### src/rtl/updown_event_counter_if.sv
// Button inputs, count handshake and LED levels between the event counter and its environment.
interface updown_event_counter_if #(
   parameter int unsigned WIDTH = 12
);
   logic             btn_up;
   logic             btn_down;
   logic             en;
   logic [WIDTH-1:0] count;
   logic             rdy;
   logic [1:0]       pressed;

   modport master (
      input  btn_up, btn_down, en,
      output count, rdy, pressed
   );

   modport slave (
      output btn_up, btn_down, en,
      input  count, rdy, pressed
   );
endinterface

### src/rtl/updown_event_counter.sv
// Debounced up/down push-button counter with a wrapping count that is offered
// downstream through a one-cycle rdy strobe whenever it changes.
module updown_event_counter #(
   parameter int unsigned WIDTH           = 12,
   parameter int unsigned MAX_COUNT       = 4095,
   parameter int unsigned DEBOUNCE_CYCLES = 500000
) (
   input logic                  clk,
   input logic                  reset,
   updown_event_counter_if.master bus
);
   localparam int unsigned TW = 24;
   localparam logic [TW-1:0]    TIMER_LAST = TW'(DEBOUNCE_CYCLES - 1);
   localparam logic [WIDTH-1:0] COUNT_MAX  = WIDTH'(MAX_COUNT);

   typedef enum logic [1:0] {IDLE, ARM, HELD, DISARM} dbnc_state_e;

   // Index 0 is the up button, index 1 the down button.
   logic [1:0]       sync1_q, sync1_d;
   logic [1:0]       sync2_q, sync2_d;
   dbnc_state_e      state_q [2];
   dbnc_state_e      state_d [2];
   logic [TW-1:0]    timer_q [2];
   logic [TW-1:0]    timer_d [2];
   logic [1:0]       press_q, press_d;
   logic [1:0]       pressed_q, pressed_d;
   logic [WIDTH-1:0] count_q, count_d;
   logic             pending_q, pending_d;
   logic             rdy_q, rdy_d;
   logic [TW-1:0]    timer_inc [2];

   always_comb begin
      sync1_d   = {bus.btn_down, bus.btn_up};
      sync2_d   = sync1_q;
      press_d   = 2'b00;
      pressed_d = 2'b00;
      for (int i = 0; i < 2; i++) begin
         state_d[i]   = state_q[i];
         timer_d[i]   = timer_q[i];
         timer_inc[i] = timer_q[i] + TW'(1);
         unique case (state_q[i])
            IDLE: begin
               if (sync2_q[i]) begin
                  timer_d[i] = '0;
                  state_d[i] = ARM;
               end
            end
            ARM: begin
               if (!sync2_q[i]) begin
                  state_d[i] = IDLE;
               end else begin
                  timer_d[i] = timer_inc[i];
                  if (timer_inc[i] == TIMER_LAST) begin
                     state_d[i] = HELD;
                     press_d[i] = 1'b1;
                  end
               end
            end
            HELD: begin
               if (!sync2_q[i]) begin
                  timer_d[i] = '0;
                  state_d[i] = DISARM;
               end
            end
            DISARM: begin
               if (sync2_q[i]) begin
                  state_d[i] = HELD;
               end else begin
                  timer_d[i] = timer_inc[i];
                  if (timer_inc[i] == TIMER_LAST) begin
                     state_d[i] = IDLE;
                  end
               end
            end
            default: state_d[i] = IDLE;
         endcase
         pressed_d[i] = (state_d[i] == HELD) || (state_d[i] == DISARM);
      end
   end

   // Count update and handshake; a press in the strobe cycle re-arms pending.
   always_comb begin
      count_d   = count_q;
      pending_d = pending_q;
      rdy_d     = 1'b0;
      if (pending_q && bus.en) begin
         rdy_d     = 1'b1;
         pending_d = 1'b0;
      end
      unique case (press_q)
         2'b01: begin
            count_d   = (count_q == COUNT_MAX) ? '0 : count_q + WIDTH'(1);
            pending_d = 1'b1;
         end
         2'b10: begin
            count_d   = (count_q == '0) ? COUNT_MAX : count_q - WIDTH'(1);
            pending_d = 1'b1;
         end
         default: ;
      endcase
   end

   always_ff @(posedge clk or posedge reset) begin
      if (reset) begin
         sync1_q   <= 2'b00;
         sync2_q   <= 2'b00;
         press_q   <= 2'b00;
         pressed_q <= 2'b00;
         count_q   <= '0;
         pending_q <= 1'b1;
         rdy_q     <= 1'b0;
         for (int i = 0; i < 2; i++) begin
            state_q[i] <= IDLE;
            timer_q[i] <= '0;
         end
      end else begin
         sync1_q   <= sync1_d;
         sync2_q   <= sync2_d;
         press_q   <= press_d;
         pressed_q <= pressed_d;
         count_q   <= count_d;
         pending_q <= pending_d;
         rdy_q     <= rdy_d;
         for (int i = 0; i < 2; i++) begin
            state_q[i] <= state_d[i];
            timer_q[i] <= timer_d[i];
         end
      end
   end

   assign bus.count   = count_q;
   assign bus.rdy     = rdy_q;
   assign bus.pressed = pressed_q;
endmodule

### src/flat_wrapper.sv
// flat-port wrapper written by rule: the top's interface ports become plain ports
module updown_event_counter_flat 
#(
   parameter int unsigned WIDTH           = 12,
   parameter int unsigned MAX_COUNT       = 4095,
   parameter int unsigned DEBOUNCE_CYCLES = 500000
)
  (clk, reset, bus_btn_up, bus_btn_down, bus_en, bus_count, bus_rdy, bus_pressed);
  updown_event_counter_if #(.WIDTH(WIDTH)) bus_i ();
  input logic clk;
  input logic reset;
  input wire logic [$bits(bus_i.btn_up)-1:0] bus_btn_up;
  input wire logic [$bits(bus_i.btn_down)-1:0] bus_btn_down;
  input wire logic [$bits(bus_i.en)-1:0] bus_en;
  output wire logic [$bits(bus_i.count)-1:0] bus_count;
  output wire logic [$bits(bus_i.rdy)-1:0] bus_rdy;
  output wire logic [$bits(bus_i.pressed)-1:0] bus_pressed;
  assign bus_i.btn_up = bus_btn_up;
  assign bus_i.btn_down = bus_btn_down;
  assign bus_i.en = bus_en;
  assign bus_count = bus_i.count;
  assign bus_rdy = bus_i.rdy;
  assign bus_pressed = bus_i.pressed;
  updown_event_counter #(.WIDTH(WIDTH), .MAX_COUNT(MAX_COUNT), .DEBOUNCE_CYCLES(DEBOUNCE_CYCLES)) u_core (.clk(clk), .reset(reset), .bus(bus_i));
endmodule
### config.mk
export PLATFORM = ihp-sg13g2
export DESIGN_NAME = updown_event_counter_flat
export DESIGN_NICKNAME = d
export VERILOG_FILES = /design/src/rtl/updown_event_counter_if.sv /design/src/rtl/updown_event_counter.sv /design/src/flat_wrapper.sv
export SDC_FILE = /design/constraint.sdc
export NUM_CORES = 1
export LEC_CHECK = 0
export BUFFER_PORTS_ARGS = -buffer_cell sg13g2_buf_2
export CAP_MARGIN = 0
export CORE_ASPECT_RATIO = 1.5
export CORE_MARGIN = 25
export CORE_UTILIZATION = 50
export CTS_CLUSTER_SIZE = 5
export DETAILED_ROUTE_END_ITERATION = 12
export HOLD_SLACK_MARGIN = 0.06
export PLACE_DENSITY = 0.74
export SYNTH_ARGS = -nofsm -noshare
export SYNTH_HDL_FRONTEND = slang
export SYNTH_SLANG_ARGS = --single-unit
### constraint.sdc
create_clock -name clk -period 2.37 [get_ports clk]
set_input_delay 0.474 -clock clk [delete_from_list [all_inputs] [get_ports clk]]
set_output_delay 0.474 -clock clk [all_outputs]
set_load 0.01 [all_outputs]
==> run metrics <==
status=finished, violations left; failing checks=fanout limit; Yosys cell types=29; Design Area, Final=roughly 0.008 mm^2; Net Sw Frac=0.154; GRT Overall Usage=0.0563; Max Cap Violations=0; vias per cell=6.74; Resize count post-CTS=0; Metal4 wire len=approximately 550 um; syn nets=about 440; final worst path period share=0.780; Initial Util=0.510; Reg clk slew, reported paths=0.03 ns; total CTS buffers=17; Post-CTS Setup Inserts=0; Critical Path AT=2.02 ns; CP Data Required Time=between 2 and 3 ns; vias in the first global route=between 2000 and 3000; combinational power share=0.027; synthesized area=about 0.007 mm^2; clock buffer depth=2; Slew Limit Fails=0; Iteration-0 DRC Markers=230; ant diodes=0; worst hold path type=flip-flop to flip-flop; Placer Congestion=0.486; Avg Cell Area, Syn=around 16 um^2; Metal2 WL=about 6.4 mm; post-synthesis sequential area ratio=0.502; Final Hold Violating Endpoints=0; setup TNS=0 ns; drt pass-1 iters=4; Fillers=734; largest fanout on the critical path=8; crit start category=flip-flop; CP Class=flip-flop to flip-flop; Sink Count=72; tap cells=0; initial antenna violation count=0; number of nets with antenna violations after routing=0; IO Pins=20; power density of the placed cells=407 mW/mm^2; fin nets=between 400 and 500; Slew HR=0.812; sequential cell area=0.00353 mm^2; post-synthesis instance total=between 400 and 500; fmax=around 0.54 GHz; Clock Skew=0.00546 ns; die height=slightly below 200 um; Min Clock Period, post-route=approximately 1.8 ns; Root Driver=buf_8; Flop pwr share=0.528; DRC viols=0; Clk pwr share=0.445; max-fanout violation count=1; Tightest Pin Transition=between 0.4 and 0.5 ns; die area=approximately 0.029 mm^2; Syn. warnings=1; largest net degree at the start of global routing=17; CTS tree=done; multi-input logic area=roughly 0.0031 mm^2; maximum vdd ir drop=around 4.4 mV; DRT Wirelength=roughly 11 mm; Die Width=between 100 and 150 um; # hold bufs at CTS=0; Internal=roughly 2.7 mW; Worst-Skew Late Latency=roughly 0.30 ns; Port Buffer Count=19; Final Setup Violations=0; flop and latch count out of synthesis=72; layout cell share with drive strength beyond 1=0.0851; H-tree depth=4; Metal3 WL=4.16 mm; Syn-to-layout area delta=12.6%; post-DR wirelength/cell=about 24 um; row count=38; Crit. End Element=flip-flop; via count=~3200; Net Switching=497 uW; Cell Area, Placed=just over 0.007 mm^2; post-detail-place hpwl=between 8 and 9 mm; RSZ-0062 raised after global routing=false; total core area=0.0138 mm^2; remaining global-route overflow=0; Lkg Pwr=415 nW; first-pass GRT wire length=between 15 and 20 mm
-- per-stage QoR --
step                      hold slack (ns)  power (mW)  setup WS, ns  utilization  std cells
after floorplan                     0.184        1.79         0.434            -        432
after global placement              0.184        1.79         0.560        0.516        445
after detailed placement            0.185        1.80         0.533        0.516        445
after CTS                           0.193        3.24         0.517        0.574        470
after global routing                0.193        3.32         0.355        0.574        470
final                               0.192        3.22         0.522        0.574        470
-- layout make-up --
class,instances,area share
clock buffers,17,0.0947
clock inverters,8,0.00550
inverters,19,0.0131
multi-input cells,308,0.395
flip-flops and latches,72,0.446
repair buffers,46,0.0465
-- flip-flops by register name (all words and copies together) (netlist names) --
name                count
u_core.bus.rdy          1
u_core.pending_q        1
u_core.bus.count       12
u_core.sync2_q          2
u_core.state_q          3
u_core.bus.pressed      1
u_core.press_q          2
u_core.timer_q         48
u_core.sync1_q          2
-- metal layers --
layer / share of wire / global-route usage / vias to the layer above
Metal1: - / - / 1639
Metal2: 0.58 / 0.162 / 1412
Metal3: 0.37 / 0.0725 / 116
Metal4: 0.049 / 0.00126 / 0
Metal5: 0 / 0 / -
-- cell families after synthesis --
kind of cell	count (synthesis)	synth area share
xor+xnor	22	0.0454
mux	6	0.0155
flops	72	0.502
buf+inv	52	0.0542
simple gates	181	0.240
compound gates	99	0.143
-- cell usage in the layout (no fill, tap or decap), types with 5 or more instances in the layout --
cell | synthesis | routed
dfrbpq_1 | 72 | 72
o21ai_1 | 49 | 49
nand2_1 | 37 | 37
a21o_1 | 29 | 29
nor2_1 | 28 | 28
inv_1 | 19 | 27
buf_1 | 28 | 27
nand3_1 | 24 | 24
nor3_1 | 23 | 23
buf_2 | 3 | 19
a21oi_1 | 18 | 18
nand4_1 | 18 | 18
buf_16 | 0 | 16
xnor2_1 | 15 | 15
nor4_1 | 10 | 10
nor2b_1 | 8 | 8
xor2_1 | 7 | 7
and2_1 | 7 | 7
and4_1 | 6 | 6
mux2_1 | 6 | 6
and3_1 | 5 | 5
-- worst max-delay path, cell delays in order, from the launching register on --
cell and delay (ns):
dfrbpq_1 0.25, nand4_1 0.38, nor4_2 0.32, nand2_1 0.16, xnor2_1 0.12, nor4_1 0.29
mux2_1 0.22
-- power by group through the flow --
stage,clock network [mW],registers [mW],logic [mW]
3_5_place_dp,0,1.71,0.0853
6_report,1.43,1.70,0.0860
3_3_place_gp,0,1.71,0.0825
5_1_grt,1.52,1.70,0.0979
2_1_floorplan,0,1.70,0.0884
4_1_cts,1.45,1.70,0.0864
-- Yosys cell counts --
cell type   n  area, um^2
dfrbpq_1   72        3530
o21ai_1    49         445
nand2_1    37         269
a21o_1     29         368
buf_1      28         203
nor2_1     28         203
nand3_1    24         218
nor3_1     23         209
inv_1      19         103
a21oi_1    18         163
nand4_1    18         196
xnor2_1    15         218
nor4_1     10         109
nor2b_1     8        72.6
and2_1      7        63.5
xor2_1      7         102
and4_1      6        87.1
mux2_1      6         109
and3_1      5        63.5
a22oi_1     3        32.5
buf_2       3        27.2
nand2b_1    3        27.2
nand3b_1    3        38.1
or2_1       3        27.2
buf_8       2        47.2
nor3_2      2        32.7
nor4_2      2        43.5
or3_1       1        12.7
or4_1       1        14.5
-- path summary, 6_finish.rpt --
kind / cells after the start / endpoint / start / slack, ns
min in group asynchronous: 2 / u_core.bus.pressed[1] / reset / 0.53
min: 0 / u_core.sync2_q[1] / u_core.sync1_q[1] / 0.19
min reg2reg: 0 / u_core.sync2_q[1] / u_core.sync1_q[1] / 0.19
max reg2reg: 6 / u_core.bus.pressed[1] / u_core.timer_q[0] / 0.52
max: 6 / u_core.bus.pressed[1] / u_core.timer_q[0] / 0.52
max in group asynchronous: 4 / u_core.timer_q[46] / reset / 1.33
No activity file was read; power rests on OpenSTA's default activity.
